**src/rtl/seq_multiplier_16bit_if.sv**
```systemverilog
// Start/busy/done handshake and operand/product bus between the ALU control unit
// (master) and the sequential multiplier (slave).
interface seq_multiplier_16bit_if #(
  parameter int unsigned WIDTH = 16
);
  logic                   start;
  logic [WIDTH-1:0]       multiplicand;
  logic [WIDTH-1:0]       multiplier;
  logic                   busy;
  logic                   done;
  logic [2*WIDTH-1:0]     product;

  modport master (
    output start, multiplicand, multiplier,
    input  busy, done, product
  );

  modport slave (
    input  start, multiplicand, multiplier,
    output busy, done, product
  );
endinterface

```
**src/rtl/seq_multiplier_16bit.sv**
```systemverilog
// Sequential shift-add multiplier wrapped around an external combinational WIDTH-bit adder.
// One partial product per clock; WIDTH RUN cycles per operation; product held until next start.
// Optional macro SEQ_MULT_SIGNED_EN: two's-complement operands, magnitudes multiplied, then a
// one-cycle NEG state negates the product when the operand signs differ.
module seq_multiplier_16bit #(
  parameter int unsigned WIDTH = 16
) (
  input  logic                   clk,
  input  logic                   reset,
  seq_multiplier_16bit_if.slave  bus,
  output logic [WIDTH-1:0]       add_a,
  output logic [WIDTH-1:0]       add_b,
  output logic                   add_cin,
  input  logic [WIDTH-1:0]       add_sum,
  input  logic                   add_cout
);

  localparam int unsigned CntW  = $clog2(WIDTH);
  localparam int unsigned ProdW = 2 * WIDTH;
  localparam logic [CntW-1:0] LastCnt = CntW'(WIDTH - 1);

  typedef enum logic [1:0] {
    StIdle,
    StRun,
`ifdef SEQ_MULT_SIGNED_EN
    StNeg,
`endif
    StDone
  } state_e;

  state_e           state_q, state_d;
  logic [WIDTH-1:0] mcand_q, mcand_d;
  logic [WIDTH-1:0] hi_q, hi_d;
  logic [WIDTH-1:0] lo_q, lo_d;
  logic [CntW-1:0]  count_q, count_d;
  logic             busy_q, busy_d;
  logic             done_q, done_d;
  logic [ProdW:0]   shifted;
  logic [WIDTH-1:0] load_a, load_b;
`ifdef SEQ_MULT_SIGNED_EN
  logic             sign_q, sign_d;
`endif

  // Operand values latched on an accepted start (magnitudes in the signed build).
  always_comb begin
`ifdef SEQ_MULT_SIGNED_EN
    load_a = bus.multiplicand[WIDTH-1] ? (~bus.multiplicand + WIDTH'(1)) : bus.multiplicand;
    load_b = bus.multiplier[WIDTH-1]   ? (~bus.multiplier + WIDTH'(1))   : bus.multiplier;
`else
    load_a = bus.multiplicand;
    load_b = bus.multiplier;
`endif
  end

  // Next-state and datapath: adder carry-out becomes the new MSB before the right shift.
  always_comb begin
    state_d = state_q;
    mcand_d = mcand_q;
    hi_d    = hi_q;
    lo_d    = lo_q;
    count_d = count_q;
`ifdef SEQ_MULT_SIGNED_EN
    sign_d  = sign_q;
`endif
    shifted = {add_cout, add_sum, lo_q};
    unique case (state_q)
      StIdle, StDone: begin
        if (bus.start) begin
          mcand_d = load_a;
          hi_d    = '0;
          lo_d    = load_b;
          count_d = '0;
`ifdef SEQ_MULT_SIGNED_EN
          sign_d  = bus.multiplicand[WIDTH-1] ^ bus.multiplier[WIDTH-1];
`endif
          state_d = StRun;
        end else begin
          state_d = StIdle;
        end
      end
      StRun: begin
        {hi_d, lo_d} = shifted[ProdW:1];
        count_d      = count_q + CntW'(1);
        if (count_q == LastCnt) begin
`ifdef SEQ_MULT_SIGNED_EN
          state_d = sign_q ? StNeg : StDone;
`else
          state_d = StDone;
`endif
        end
      end
`ifdef SEQ_MULT_SIGNED_EN
      StNeg: begin
        {hi_d, lo_d} = ~{hi_q, lo_q} + ProdW'(1);
        state_d      = StDone;
      end
`endif
      default: state_d = StIdle;
    endcase
`ifdef SEQ_MULT_SIGNED_EN
    busy_d = (state_d == StRun) || (state_d == StNeg);
`else
    busy_d = (state_d == StRun);
`endif
    done_d = (state_d == StDone);
  end

  // State register; synchronous reset wins over start and aborts any operation.
  always_ff @(posedge clk) begin
    if (reset) begin
      state_q <= StIdle;
      mcand_q <= '0;
      hi_q    <= '0;
      lo_q    <= '0;
      count_q <= '0;
      busy_q  <= 1'b0;
      done_q  <= 1'b0;
`ifdef SEQ_MULT_SIGNED_EN
      sign_q  <= 1'b0;
`endif
    end else begin
      state_q <= state_d;
      mcand_q <= mcand_d;
      hi_q    <= hi_d;
      lo_q    <= lo_d;
      count_q <= count_d;
      busy_q  <= busy_d;
      done_q  <= done_d;
`ifdef SEQ_MULT_SIGNED_EN
      sign_q  <= sign_d;
`endif
    end
  end

  // Adder operands are only driven while accumulating; zero otherwise.
  always_comb begin
    add_a       = (state_q == StRun) ? hi_q : '0;
    add_b       = ((state_q == StRun) && lo_q[0]) ? mcand_q : '0;
    add_cin     = 1'b0;
    bus.busy    = busy_q;
    bus.done    = done_q;
    bus.product = {hi_q, lo_q};
  end

endmodule

```
**src/flat_wrapper.sv**
```systemverilog
// flat-port wrapper written by rule: the top's interface ports become plain ports
module seq_multiplier_16bit_flat 
#(
  parameter int unsigned WIDTH = 16
)
  (clk, reset, add_a, add_b, add_cin, add_sum, add_cout, bus_start, bus_multiplicand, bus_multiplier, bus_busy, bus_done, bus_product);
  seq_multiplier_16bit_if #(.WIDTH(WIDTH)) bus_i ();
  input  logic clk;
  input  logic reset;
  output logic [WIDTH-1:0] add_a;
  output logic [WIDTH-1:0] add_b;
  output logic add_cin;
  input  logic [WIDTH-1:0] add_sum;
  input  logic add_cout;
  input wire logic [$bits(bus_i.start)-1:0] bus_start;
  input wire logic [$bits(bus_i.multiplicand)-1:0] bus_multiplicand;
  input wire logic [$bits(bus_i.multiplier)-1:0] bus_multiplier;
  output wire logic [$bits(bus_i.busy)-1:0] bus_busy;
  output wire logic [$bits(bus_i.done)-1:0] bus_done;
  output wire logic [$bits(bus_i.product)-1:0] bus_product;
  assign bus_i.start = bus_start;
  assign bus_i.multiplicand = bus_multiplicand;
  assign bus_i.multiplier = bus_multiplier;
  assign bus_busy = bus_i.busy;
  assign bus_done = bus_i.done;
  assign bus_product = bus_i.product;
  seq_multiplier_16bit #(.WIDTH(WIDTH)) u_core (.clk(clk), .reset(reset), .bus(bus_i), .add_a(add_a), .add_b(add_b), .add_cin(add_cin), .add_sum(add_sum), .add_cout(add_cout));
endmodule
```
**config.mk**
```make
export PLATFORM = ihp-sg13g2
export DESIGN_NAME = seq_multiplier_16bit_flat
export DESIGN_NICKNAME = d
export VERILOG_FILES = /design/src/rtl/seq_multiplier_16bit_if.sv /design/src/rtl/seq_multiplier_16bit.sv /design/src/flat_wrapper.sv
export SDC_FILE = /design/constraint.sdc
export NUM_CORES = 1
export LEC_CHECK = 0
export BUFFER_PORTS_ARGS = -buffer_cell sg13g2_buf_2
export CORE_MARGIN = 20
export CORE_UTILIZATION = 30
export CTS_CLUSTER_DIAMETER = 80
export DETAILED_ROUTE_END_ITERATION = 10
export PLACE_DENSITY = 0.63
export SETUP_SLACK_MARGIN = 0.3
export SLEW_MARGIN = 10
export SYNTH_ARGS = -nofsm -noshare
export SYNTH_HDL_FRONTEND = slang
export SYNTH_SLANG_ARGS = --single-unit
```
**constraint.sdc**
```tcl
create_clock -name clk -period 1 [get_ports clk]
set_input_delay 0.1 -clock clk [delete_from_list [all_inputs] [get_ports clk]]
set_output_delay 0.1 -clock clk [all_outputs]
set_load 0.01 [all_outputs]
```
==> results of run 1 <==
## cell usage after synthesis, drive strengths merged (2+ instances only)
cell type,n
mux2,16
a21oi,20
buf,21
xnor2,2
nor2b,2
dfrbpq,54
nor2,34
inv,17
a22oi,17
nand2,35
and2,33
nor3,18
nand2b,3
nand3,4
## metrics by stage
| stage | worst slack [ns] | setup TNS, ns | utilization | hold WS (ns) | area (um^2) |
|---|---|---|---|---|---|
| after floorplan | 0.0955 | 0 | - | 0.206 | 5250 |
| after global placement | 0.0362 | 0 | 0.417 | 0.270 | 6320 |
| after detailed placement | -0.170 | -2.43 | 0.418 | 0.277 | 6330 |
| after CTS | -0.134 | -3.96 | 0.472 | 0.0159 | 7150 |
| after global routing | -0.194 | -7.34 | 0.509 | 0.00307 | 7720 |
| final | -0.106 | -2.72 | 0.509 | 0.0328 | 7720 |
## kinds of logic after synthesis
group | share of synthesized area
AO/OA/AOI/OAI | 0.0770
XOR/XNOR | 0.00611
buffers and inverters | 0.0684
flip-flops | 0.557
multiplexers | 0.0611
other | 0.00306
AND/OR/NAND/NOR | 0.227
## worst max path at each step
stage,start,endpoint
after floorplan,u_core.state_q[0],u_core.hi_q[5]
after global placement,bus_start,u_core.mcand_q[10]
after detailed placement,u_core.state_q[0],add_a[9]
after CTS,u_core.state_q[0],add_a[3]
after global routing,u_core.state_q[0],add_b[7]
final,u_core.state_q[0],add_a[11]
## power breakdown
part	total [W]	internal [W]	switching [W]
Sequential	0.00316	0.00310	0.0000616
Combinational	0.000891	0.000529	0.000362
Clock	0.000869	0.000394	0.000475
## sequential cells by signal (all words and copies together), names as in the netlist
signal          cells
u_core.count_q      4
u_core.state_q      2
u_core.mcand_q     16
u_core.lo_q        16
u_core.hi_q        16
## critical path, stage by stage, from the launching register on
cell             delay (ns)
sg13g2_dfrbpq_2        0.19
sg13g2_nor2b_2         0.12
sg13g2_buf_8           0.09
sg13g2_buf_16          0.06
sg13g2_buf_16          0.07
sg13g2_buf_16          0.07
sg13g2_and2_1          0.08
sg13g2_buf_2           0.08
## final cells by class
| class | count | area, um^2 | area share |
|---|---|---|---|
| sequential | 54 | 2680 | 0.347 |
| clock inverter | 2 | 10.9 | 0.00141 |
| timing repair buffer | 184 | 2380 | 0.308 |
| multi-input combinational | 186 | 1990 | 0.258 |
| inverter | 17 | 92.5 | 0.0120 |
| clock buffer | 14 | 167 | 0.0216 |
| tie | 55 | 399 | 0.0517 |
## per-layer routing
layer   vias to the layer above  wire length (um)  global-route usage
Metal5                        -                 0                   0
Metal4                        0                61                   0
Metal3                       10              5460              0.0951
Metal2                     1026              6300               0.136
Metal1                     1362                 -                   -
## timing repair
| item | CTS | global route |
|---|---|---|
| endpoints found under the setup margin | 86 | 104 |
| endpoints found under the hold margin | 0 | 1 |
| setup buffers | 21 | 8 |
| pin swaps | 8 | 11 |
| resized for setup | 58 | 80 |
| hold buffers | 0 | 1 |
==> run summary, run 1 <==
TritonCTS built the clock tree. The post-synthesis area per instance is 17.0 um^2. Clock tree root driver cell: sg13g2_buf_4.

The most common cell after layout, fill and taps aside was sg13g2_buf_2. The floorplan has 32 rows. The number of tap cells added at floorplan is 0, and the average wire per cell in the routed design is 23.1 um. The clock drives 54 sinks. The final non-filler cell total came out at 512. The detail route stage leaves a number of antenna-violating nets equal to 0. For the total number of yosys warnings, the log shows 1. The sequential fraction of the synthesis area is 0.557. Final-layout fill cell count: 879. The startpoint of the most critical register-to-register path is u_core.state_q[0]. Yosys attributes the largest share of cell area to sg13g2_dfrbpq_1 (56%), sg13g2_and2_1 (6.3%), sg13g2_mux2_1 (6.1%).

The logs give 466 for the cell total after placement and 9210 um for the placed wire-length estimate after detailed placement. The total global routing overflow is 0, and the maximum buffer depth of the clock tree is 2. In this run the worst path has a maximum fanout of 8. For the overall routing resource usage, the log shows 0.0567. Setup repair after global routing could not meet its margin everywhere.

The run gives 0 as the number of hold violations in the final report. Synthesis inferred 54 register bits. The transition at the pin with the smallest max-transition slack was 0.217 ns; the peak supply drop was 9.75 mV. The top-area cell type share of the netlist area works out to 0.557. The final reports fail on negative setup slack. The mapped netlist covers 0.00475 mm^2. Along the worst hold path, the cell count comes to 3.

The clock-pin slew of the registers on the worst-case setup and hold paths came out at 0.05 ns. The run gives 1.01 ns as the data arrival at the endpoint of the critical path. STA classifies the critical path startpoint as a register. The run gives 0 as the final-report max-slew violation count.

The library cells used most frequently in the layout, excluding fill and tap cells, are sg13g2_buf_2 (125), sg13g2_tiehi (54), sg13g2_dfrbpq_1 (35). Summed over all layers, the routed wires come to 11800 um. The number of global-route vias before repair is 2600. Buffers inserted during clock tree synthesis total 9. The share of the cycle needed by the critical path after routing was 1.11.

The number of vias per cell works out to 4.68. In the routed design, unresolved DRC markers number 0. The die extent in y came out at 166 um. The tools report the setup slack of the critical path after layout as -0.106 ns. The number of antenna diodes in the final layout is 0. The ratio of cells with drive above 1 in the final layout was 0.465. The design draws 0.00492 W. Setup violations remaining at the end of the flow were counted as 36. On the final layout, the worst clock skew is 0.00584 ns. In this run the tool buffered the top-level ports with 117 buffer cells. The register-to-register setup slack was -0.04 ns; the power density relative to cell area was 637 mW/mm^2. Placer congestion estimate: 0.567.

The starting density of the core is 0.313. The maximum clock frequency was 904 MHz; the worst relative slew slack was 0.914. The synthesis-to-layout area growth works out to 62.5%. From left edge to right edge, the die measures 166 um. The number of max-fanout violations in the final report came out at 0.

The end of the worst register-to-register path was u_core.lo_q[15]. Summed over all cells, the static leakage comes to 528 nW. In this run the count of I/O pins placed on the die edge is 119.

The first global-routing pass estimated 17600 um of wire. The floorplan step defined a die boundary enclosing 0.0275 mm^2. The number of maximum-capacitance constraint violations was 0; the total core area was 0.0152 mm^2. The run gives 9 as the pin count of the biggest net entering global routing.

STA classifies the critical path endpoint as an output pin. The pre-antenna-repair detailed-routing pass consisted of 4 iterations. The data required time of the critical path is 0.90 ns.

Counting distinct cell types in the post-synthesis netlist gives 24. Among all flip-flop cells after synthesis, the most frequent one is sg13g2_dfrbpq_1. The tools report the number of nets in the layout as 559.

The critical path class is reg -> out. In this run the worst hold path is classified as in -> reg. The number of DRC markers after the initial detailed-route iteration came out at 45. The biggest area contributor in the post-synthesis netlist is sg13g2_dfrbpq_1. In this run the most critical hold path is launched from bus_multiplicand[8]. The cell count after synthesis came out at 280. The worst path in the final design needs a cycle of 1.11 ns, including I/O delays and setup. Counting cells, the worst reg-to-reg path comes to 9.

The later-pin clock latency in the skew report was 0.24 ns. The run finished, with violations left. The destination of the worst hold path is u_core.mcand_q[8]. Detailed routing inserted a total of 2398 vias. The logs give 3 for the H-tree depth reported by CTS and 0 for the number of antenna violations at the first check in global routing.
Note: power is estimated with default switching activity, not from simulation.
==> inputs of run 2 (changes only) <==
--- a/config.mk
+++ b/config.mk
@@ -5,6 +5,7 @@
 export SDC_FILE = /design/constraint.sdc
 export NUM_CORES = 1
 export LEC_CHECK = 0
+export ABC_AREA = 1
 export BUFFER_PORTS_ARGS = -buffer_cell sg13g2_buf_2
 export CORE_MARGIN = 20
 export CORE_UTILIZATION = 30
==> run 2 against run 1 <==
The flow still finishes with violations (negative setup slack). Flip-flop and latch count did not move. Cell count rose by 6.1%. Setup slack improved by 0.076 ns. Critical endpoint is now u_core.hi_q[13]. Count of clock-buffer cells in the layout did not move. Combinational power rose by 7.2%. Synthesized cell count rose by 9.6%. Sequential share of layout area fell by 0.70 points. Largest power group unchanged. Area after synthesis rose by 0.76%.
==> run summary, run 2 <==
The flow ran to the end, but the final reports show violations. The checks that failed: negative setup slack. The tools report the worst min-delay path startpoint as add_sum[4].

In the routed design, unresolved DRC markers number 0. The most common cell after layout, fill and taps aside is sg13g2_buf_2. In this run, synthesis produced a sequential element count of 54. The tools report the total negative slack as -0.110 ns.

The number of antenna diodes in the final layout is 0. In the final design database the tool counted 590 nets. For the pin with the worst max-slew slack, the measured transition is 0.149 ns. For the worst-skew pair, the clock arrives at the later sink with an insertion delay of 0.24 ns. The maximum buffer depth of the clock tree is 2. The run gives 0.00649 mm^2 as the cell area after placement. The number of distinct library cell variants in the gate-level netlist after synthesis is 19, and the clock-pin slew of the registers on the worst-case setup and hold paths is 0.05 ns.

The destination of the worst hold path was u_core.hi_q[3]. The worst register-to-register path has a setup slack of -0.03 ns. The setup-violating endpoint count in the final report is 9. The biggest area contributor in the post-synthesis netlist is sg13g2_dfrbpq_1. The die extent in y was 166 um. The largest family of logic cells by synthesized area was simple AND/OR/NAND/NOR gates. Buffers placed on the I/O ports in this run total 117. The switching part of the total works out to 0.192.

For this floorplan the total number of well-tap instances is 0. The die covers 0.0277 mm^2. The run gives 0.633 as the proportion of power drawn by flip-flops and latches. Class of the tightest hold or removal check: in -> reg.

The final antenna-violating net count came out at 0. For the overall routing resource usage, the log shows 0.0595. After legalization and detailed placement, the total HPWL measured 9480 um. Clock tree synthesis inserted a total of 9 buffers. For the finished layout, the period the worst path requires is 1.03 ns. Number of hold violations in the final report: 0. In this run the horizontal extent of the chip is 166 um. After the first detailed-routing iteration, the DRC count stood at 94. Sequential fraction of the synthesis area: 0.553. Leaving out fill and tap cells, the most frequent cells in the layout are sg13g2_buf_2 (126), sg13g2_tiehi (54), sg13g2_o21ai_1 (52). The most numerous cell in the Yosys netlist is sg13g2_dfrbpq_1. Of all nets on the critical path, the largest fanout is 6. Clock tree synthesis found a total of 54 sinks. For this block, the via count after detailed routing is 2548. The most used flip-flop cell after synthesis was sg13g2_dfrbpq_1. The global-route wire length before repair was 18500 um. Relative to the synthesized area, the layout overhead comes to 64.1%. By count the netlist is led by sg13g2_dfrbpq_1 (54), sg13g2_o21ai_1 (52), sg13g2_inv_1 (35). The run gives 119 as the number of I/O pins.

After technology mapping, the gate count stands at 307. Final-report max-slew violation count: 0. The top-area cell type share of the netlist area is 0.553, and the number of global-route vias before repair is 2734. Across the run, the number of max-cap violations was 0.

The tree is rooted in a sg13g2_buf_4. The category of the worst setup path launch point was a register. Average wire per cell in the routed design: 23.0 um. The post-synthesis area per instance is 15.6 um^2.

The pin count of the biggest net entering global routing is 9. In this run the power spent charging and discharging nets is 0.000963 W. Number of iterations in the first detailed-routing pass: 6.

STA classifies the critical path endpoint as a register. The run gives -0.0307 ns as the setup slack of the critical path after layout. The starting density of the core is 0.315. OpenSTA, run right after detailed placement, puts the worst setup slack at -0.00463 ns. The total number of yosys warnings came out at 1.

The initialized floorplan defines 32 standard-cell rows. The worst relative slew slack came out at 0.941. Derived from the worst setup path, the maximum achievable clock frequency is 970 MHz. The complex-gate fraction of the synthesized area came out at 0.140.

Routability-driven placement finished with a final weighted congestion of 0.568. The total core area was 0.0152 mm^2. The parity-gate share of the synthesized area counting xor and xnor cells is 0, and the data arrival at the endpoint of the critical path is 1.13 ns. The largest registers in the layout are u_core.hi_q x16, u_core.lo_q x16, u_core.mcand_q x16. Setup repair after global routing could not meet its margin everywhere.

For the worst setup path, the data required time is 1.10 ns. For this design the ratio of total power to cell area is 639 mW/mm^2. Counting instances, the worst hold path has a depth of 3.

The critical path is of the reg -> reg type. After synthesis the cells add up to 0.00479 mm^2. TritonCTS built the clock tree. Post-synthesis simple-gate area fraction: 0.214. The share of power burned in the clock network was 0.176.

Static leakage: 517 nW. The ratio of cells with drive above 1 in the final layout came out at 0.468. The tools report the startpoint of the most critical register-to-register path as u_core.state_q[0].

Summing all non-filler instances in the final layout gives an area of 0.00785 mm^2. The number of max-fanout violations in the final report was 0; the peak supply drop was 5.22 mV. The run gives 12500 um as the aggregate routed wire length. The worst register-to-register path ends at u_core.hi_q[13]. The utilization after layout was 0.516; the number of antenna violations at the first check in global routing was 0. The share of the cycle needed by the critical path after routing is 1.03, and the multiplexer fraction of the synthesized cell area is 0. The internal portion of total power was 0.00405 W; the total global routing overflow was 0. Ranked by total cell area, the synthesized netlist is headed by sg13g2_dfrbpq_1 (55%), sg13g2_o21ai_1 (9.9%), sg13g2_nor2b_1 (5.5%).

The completed layout was analyzed and its total power is 0.00502 W. Counting cells, the worst reg-to-reg path comes to 10. The worst-case clock skew came out at 0.0122 ns. The H-tree generated during clock tree synthesis spans 3 levels. The share of total power in combinational logic was 0.190; the number of vias per cell was 4.69.
## run 2: cell types whose count changed in the layout (fill, tap and decap cells not counted), moves of 6 or more
cell            delta
sg13g2_a22oi_1    -17
sg13g2_and2_1     -32
sg13g2_buf_4       +6
sg13g2_inv_1      +17
sg13g2_mux2_1     -16
sg13g2_nand2_1    -24
sg13g2_nand3_1    +12
sg13g2_nor2b_1    +15
sg13g2_nor2b_2    +12
sg13g2_o21ai_1    +52
## run 2: worst max path at each step
stage | from | end | slack [ns] | depth (start not counted)
floorplan | u_core.state_q[0] | u_core.hi_q[1] | 0.14 | 8
detailed placement | u_core.state_q[0] | u_core.lo_q[2] | -0.005 | 6
global route | u_core.state_q[0] | u_core.hi_q[4] | -0.12 | 10
global placement | u_core.state_q[0] | u_core.lo_q[2] | 0.07 | 6
finish | u_core.state_q[0] | u_core.hi_q[13] | -0.03 | 10
CTS | u_core.state_q[0] | add_b[10] | -0.03 | 6
## run 2: area by class of cell
class / instances / area [um^2]
fillers: 894 / 7360
clock buffers: 14 / 167
multi-input cells: 193 / 1950
clock inverters: 2 / 10.9
repair buffers: 188 / 2450
inverters: 37 / 214
flip-flops and latches: 54 / 2670
tie cells: 55 / 399
## run 2: what timing repair did
item / in CTS / in global routing
pin swaps: 14 / 13
endpoints found under the hold margin: 1 / 0
setup buffers: 19 / 7
endpoints found under the setup margin: 86 / 105
hold buffers: 1 / 0
resized for setup: 93 / 42
## run 2: per-layer routing
layer,up-vias,routed length [um],GRT usage
Metal1,1449,-,-
Metal2,1087,6890,0.144
Metal3,12,5530,0.0988
Metal4,0,49,0
Metal5,-,0,0
## run 2: critical path, cell delays in order, from the launching register on
cell and delay [ns]:
sg13g2_dfrbpq_2 0.21, sg13g2_inv_4 0.03, sg13g2_nor2_2 0.03, sg13g2_buf_2 0.08, sg13g2_buf_8 0.08, sg13g2_buf_8 0.07
sg13g2_nor2_2 0.07, sg13g2_buf_2 0.12, sg13g2_buf_8 0.09, sg13g2_nand3_1 0.07, sg13g2_o21ai_1 0.05
## run 2: power by group through the flow
stage          Sequential [W]  Combinational (W)  Clock [W]
6_report              0.00318           0.000955   0.000884
5_1_grt               0.00318            0.00103    0.00101
4_1_cts               0.00316           0.000873   0.000937
3_5_place_dp          0.00321           0.000613          0
3_3_place_gp          0.00320           0.000603          0
2_1_floorplan         0.00321           0.000336          0
## run 2: cell families (layout without fill, tap and decap cells)
group                  after synthesis  in the layout
buffers and inverters               58            241
AND/OR/NAND/NOR                    119            119
flip-flops                          54             54
other                                2             55
AO/OA/AOI/OAI                       74             74
## run 2: stage by stage
step / hold WS [ns] / cells
floorplan: 0.153 / 360
global placement: 0.226 / 500
detailed placement: 0.235 / 500
CTS: 0.0163 / 536
global route: 0.0103 / 543
finish: 0.0344 / 543
==> inputs of run 3 (changes only) <==
--- a/config.mk
+++ b/config.mk
@@ -12,8 +12,9 @@
 export CTS_CLUSTER_DIAMETER = 80
 export DETAILED_ROUTE_END_ITERATION = 10
 export PLACE_DENSITY = 0.63
+export RECOVER_POWER = 100
 export SETUP_SLACK_MARGIN = 0.3
-export SLEW_MARGIN = 10
+export SLEW_MARGIN = 0
 export SYNTH_ARGS = -nofsm -noshare
 export SYNTH_HDL_FRONTEND = slang
 export SYNTH_SLANG_ARGS = --single-unit
==> run 3 against run 2 <==
The run still ends with negative setup slack unresolved. Setup slack is essentially flat. First-iteration DRC count is 15% higher. Maximum frequency is essentially flat. Sequential share of layout area shrank 0.084 points. Wire length barely moved. Worst hold slack better by 0.00073 ns. Cell count unchanged. Total power fell by 0.16%. Clock power is essentially flat. Largest power group unchanged.
==> run summary, run 3 (synthesized netlist as in run 2, its figures left out) <==
From left edge to right edge, the die measures 166 um. Measured along the y axis, the die boundary spans 166 um. Clock latency on the worst-skew pair, taken at its later pin, is 0.24 ns.

Buffers inserted during clock tree synthesis total 9. For this block, the routed nets add up to 12500 um of wire. The run gives 9 as the pin count of the biggest net entering global routing.

For the number of antenna violations at the first check in global routing, the log shows 0. Leaving out fill and tap cells, the most frequent cell in the layout is sg13g2_buf_2. The number of DRC markers after the initial detailed-route iteration is 108. The logs give 0 for the number of maximum-capacitance constraint violations and 6880 um for the detailed-routing wirelength on Metal2. The final layout contains 590 nets. The final-report max-slew violation count is 0. For the die area, the log shows 0.0277 mm^2. Before antenna repair, the detailed router went through 6 iterations. For hold timing, the worst endpoint is u_core.hi_q[3].

The tools report the category of the worst setup path launch point as a register. TritonCTS built the clock tree. The count of port buffers added during placement was 117. The most numerous cell type found on the critical path is sg13g2_buf_8. In the final layout, the registers with the most flip-flops are u_core.hi_q x16, u_core.lo_q x16, u_core.mcand_q x16. Leaving out fill and tap cells, the most frequent cells in the layout are sg13g2_buf_2 (125), sg13g2_tiehi (54), sg13g2_o21ai_1 (52). Across the VDD grid, the largest voltage drop is 5.22 mV. STA classifies the critical path endpoint as a register. During I/O placement, the number of pins put on the boundary was 119.

The class of the tightest hold or removal check was in -> reg. In this run the remaining antenna-violating nets after routing total 0. For the number of tap cells added at floorplan, the log shows 0. The logs give 516 nW for the static leakage and 0.00501 W for the total power after layout. Timing analysis after detailed placement gives a worst setup slack of -0.00463 ns. The tools report the worst relative slew slack as 0.941. For the register-to-register setup slack, the log shows -0.03 ns. Total number of clock tree sinks: 54.

The total global routing overflow came out at 0. For the worst setup path, the data arrival time is 1.13 ns. The clock-pin slew of the registers on the worst-case setup and hold paths works out to 0.05 ns. Number of max-fanout violations in the final report: 0.

Dividing the detail-routed via count by the number of cells gives 4.69. The setup slack of the critical path after layout was -0.0307 ns; the total core area was 0.0152 mm^2. The overall routing resource usage came out at 0.0595. The data required time of the critical path was 1.10 ns. The utilization after layout is 0.516.

Compared with the post-synthesis result, the final layout area differs by 63.8%. The average wire per cell in the routed design was 23.0 um. Setup repair after global routing could not meet its margin everywhere. The transition at the pin with the smallest max-transition slack works out to 0.149 ns. The largest single stage delay on the critical path is 0.21 ns.

Wire segments on Metal4 add up to 55 um in the final route. Starting density of the core: 0.315. The worst register-to-register path begins at u_core.state_q[0].

For this run, design rule violations remaining after detail routing come to 0. In this run the number of H-tree levels came out at 3. The smallest clock period supported by the final layout is computed as 1.03 ns. The checks that failed: negative setup slack. Along the worst hold path, the cell count comes to 3. The number of cells on the worst reg-to-reg path is 10. The worst-path maximum fanout came out at 6. The run gives 32 as the number of standard-cell rows in the floorplan. Dividing total power by cell area gives a power density of 639 mW/mm^2. The slowest stage cell on the critical path is sg13g2_dfrbpq_2. Clock tree synthesis selected as its root buffer the cell sg13g2_buf_4. For this run, the top clock speed supported by timing is 970 MHz.

The worst hold slack after final layout came out at 0.0351 ns. The tools report the diode insertion count for antenna repair as 0. The startpoint identified for the worst hold timing path is add_sum[4]. The run finished, with violations left. The cell total after placement is 500, and the number of global-route vias before repair is 2734.

The routed length on Metal3 was 5530 um; the setup-violating endpoint count in the final report was 9. The critical path goes through inv_4 > nor2_2 > buf_2 > buf_8 > buf_8 > nor2_2 > buf_2 > buf_8 > nand3_1 > o21ai_1. The worst-case clock skew is 0.0117 ns. The critical path class is reg -> reg. In this run the critical register-to-register path is captured at u_core.hi_q[13]. Global-route wire length before repair: 18500 um. The ratio of cells with drive above 1 in the final layout works out to 0.455.

The share of the cycle needed by the critical path after routing was 1.03. The run gives 0 as the number of hold violations in the final report. Once detailed placement completed, the half-perimeter wirelength came to 9480 um. The congestion estimate from routability-driven global placement came to 0.568.

The final route contains 2547 vias. The final non-filler cell total was 543. The maximum buffer depth of the clock tree was 2.
==> run 3: cell count changes in the layout (fill, tap and decap cells not counted) <==
cell and delta:
sg13g2_buf_2 -1, sg13g2_dfrbpq_2 -6, sg13g2_buf_1 +1, sg13g2_dfrbpq_1 +6
==> run 3: routing by layer <==
metal / up-vias / GRT usage / part of all wire
Metal1: 1449 / - / -
Metal2: 1084 / 0.144 / 0.55
Metal3: 14 / 0.0988 / 0.44
Metal4: 0 / 0 / 0.0044
Metal5: - / 0 / 0
==> run 3: worst max-delay path, delay by kind of cell, from the launching register on <==
family	cells	cell delay, ns
DFF	1	0.21
and+or+nand+nor	3	0.17
AOI/OAI and AO/OA	1	0.05
buffers and inverters	6	0.47
==> run 3: cell type report <==
| type | count | area [um^2] |
|---|---|---|
| multi-input combinational | 193 | 1950 |
| tie | 55 | 399 |
| clock buffer | 14 | 167 |
| fill | 899 | 7370 |
| sequential | 54 | 2660 |
| clock inverter | 2 | 10.9 |
| inverter | 37 | 214 |
| timing repair buffer | 188 | 2440 |
==> run 3: where the power goes <==
group / internal (W) / switching (W)
clock network: 0.000395 / 0.000487
registers: 0.00311 / 0.0000631
logic: 0.000543 / 0.000411
total: 0.00405 / 0.000961
==> run 3: worst max path at each step <==
stage	start	to	slack, ns	cells after the start
floorplan	u_core.state_q[0]	u_core.hi_q[1]	0.14	8
global placement	u_core.state_q[0]	u_core.lo_q[2]	0.07	6
detailed placement	u_core.state_q[0]	u_core.lo_q[2]	-0.005	6
CTS	u_core.state_q[0]	add_b[10]	-0.03	6
global route	u_core.state_q[0]	u_core.hi_q[4]	-0.12	10
finish	u_core.state_q[0]	u_core.hi_q[13]	-0.03	10
==> run 3: what timing repair did <==
item	CTS	global route
setup endpoints to repair	86	105
setup buffers	19	7
resized for setup	93	42
gates cloned	0	0
pin swaps	14	13
hold buffers	1	0
hold endpoints to repair	1	0
==> run 3: metrics by stage <==
step | instance area (um^2) | setup TNS (ns)
6_report | 7840 | -0.110
5_1_grt | 7840 | -3.85
4_1_cts | 7540 | -0.392
3_5_place_dp | 6490 | -0.00463
3_3_place_gp | 6490 | 0
2_1_floorplan | 5290 | 0
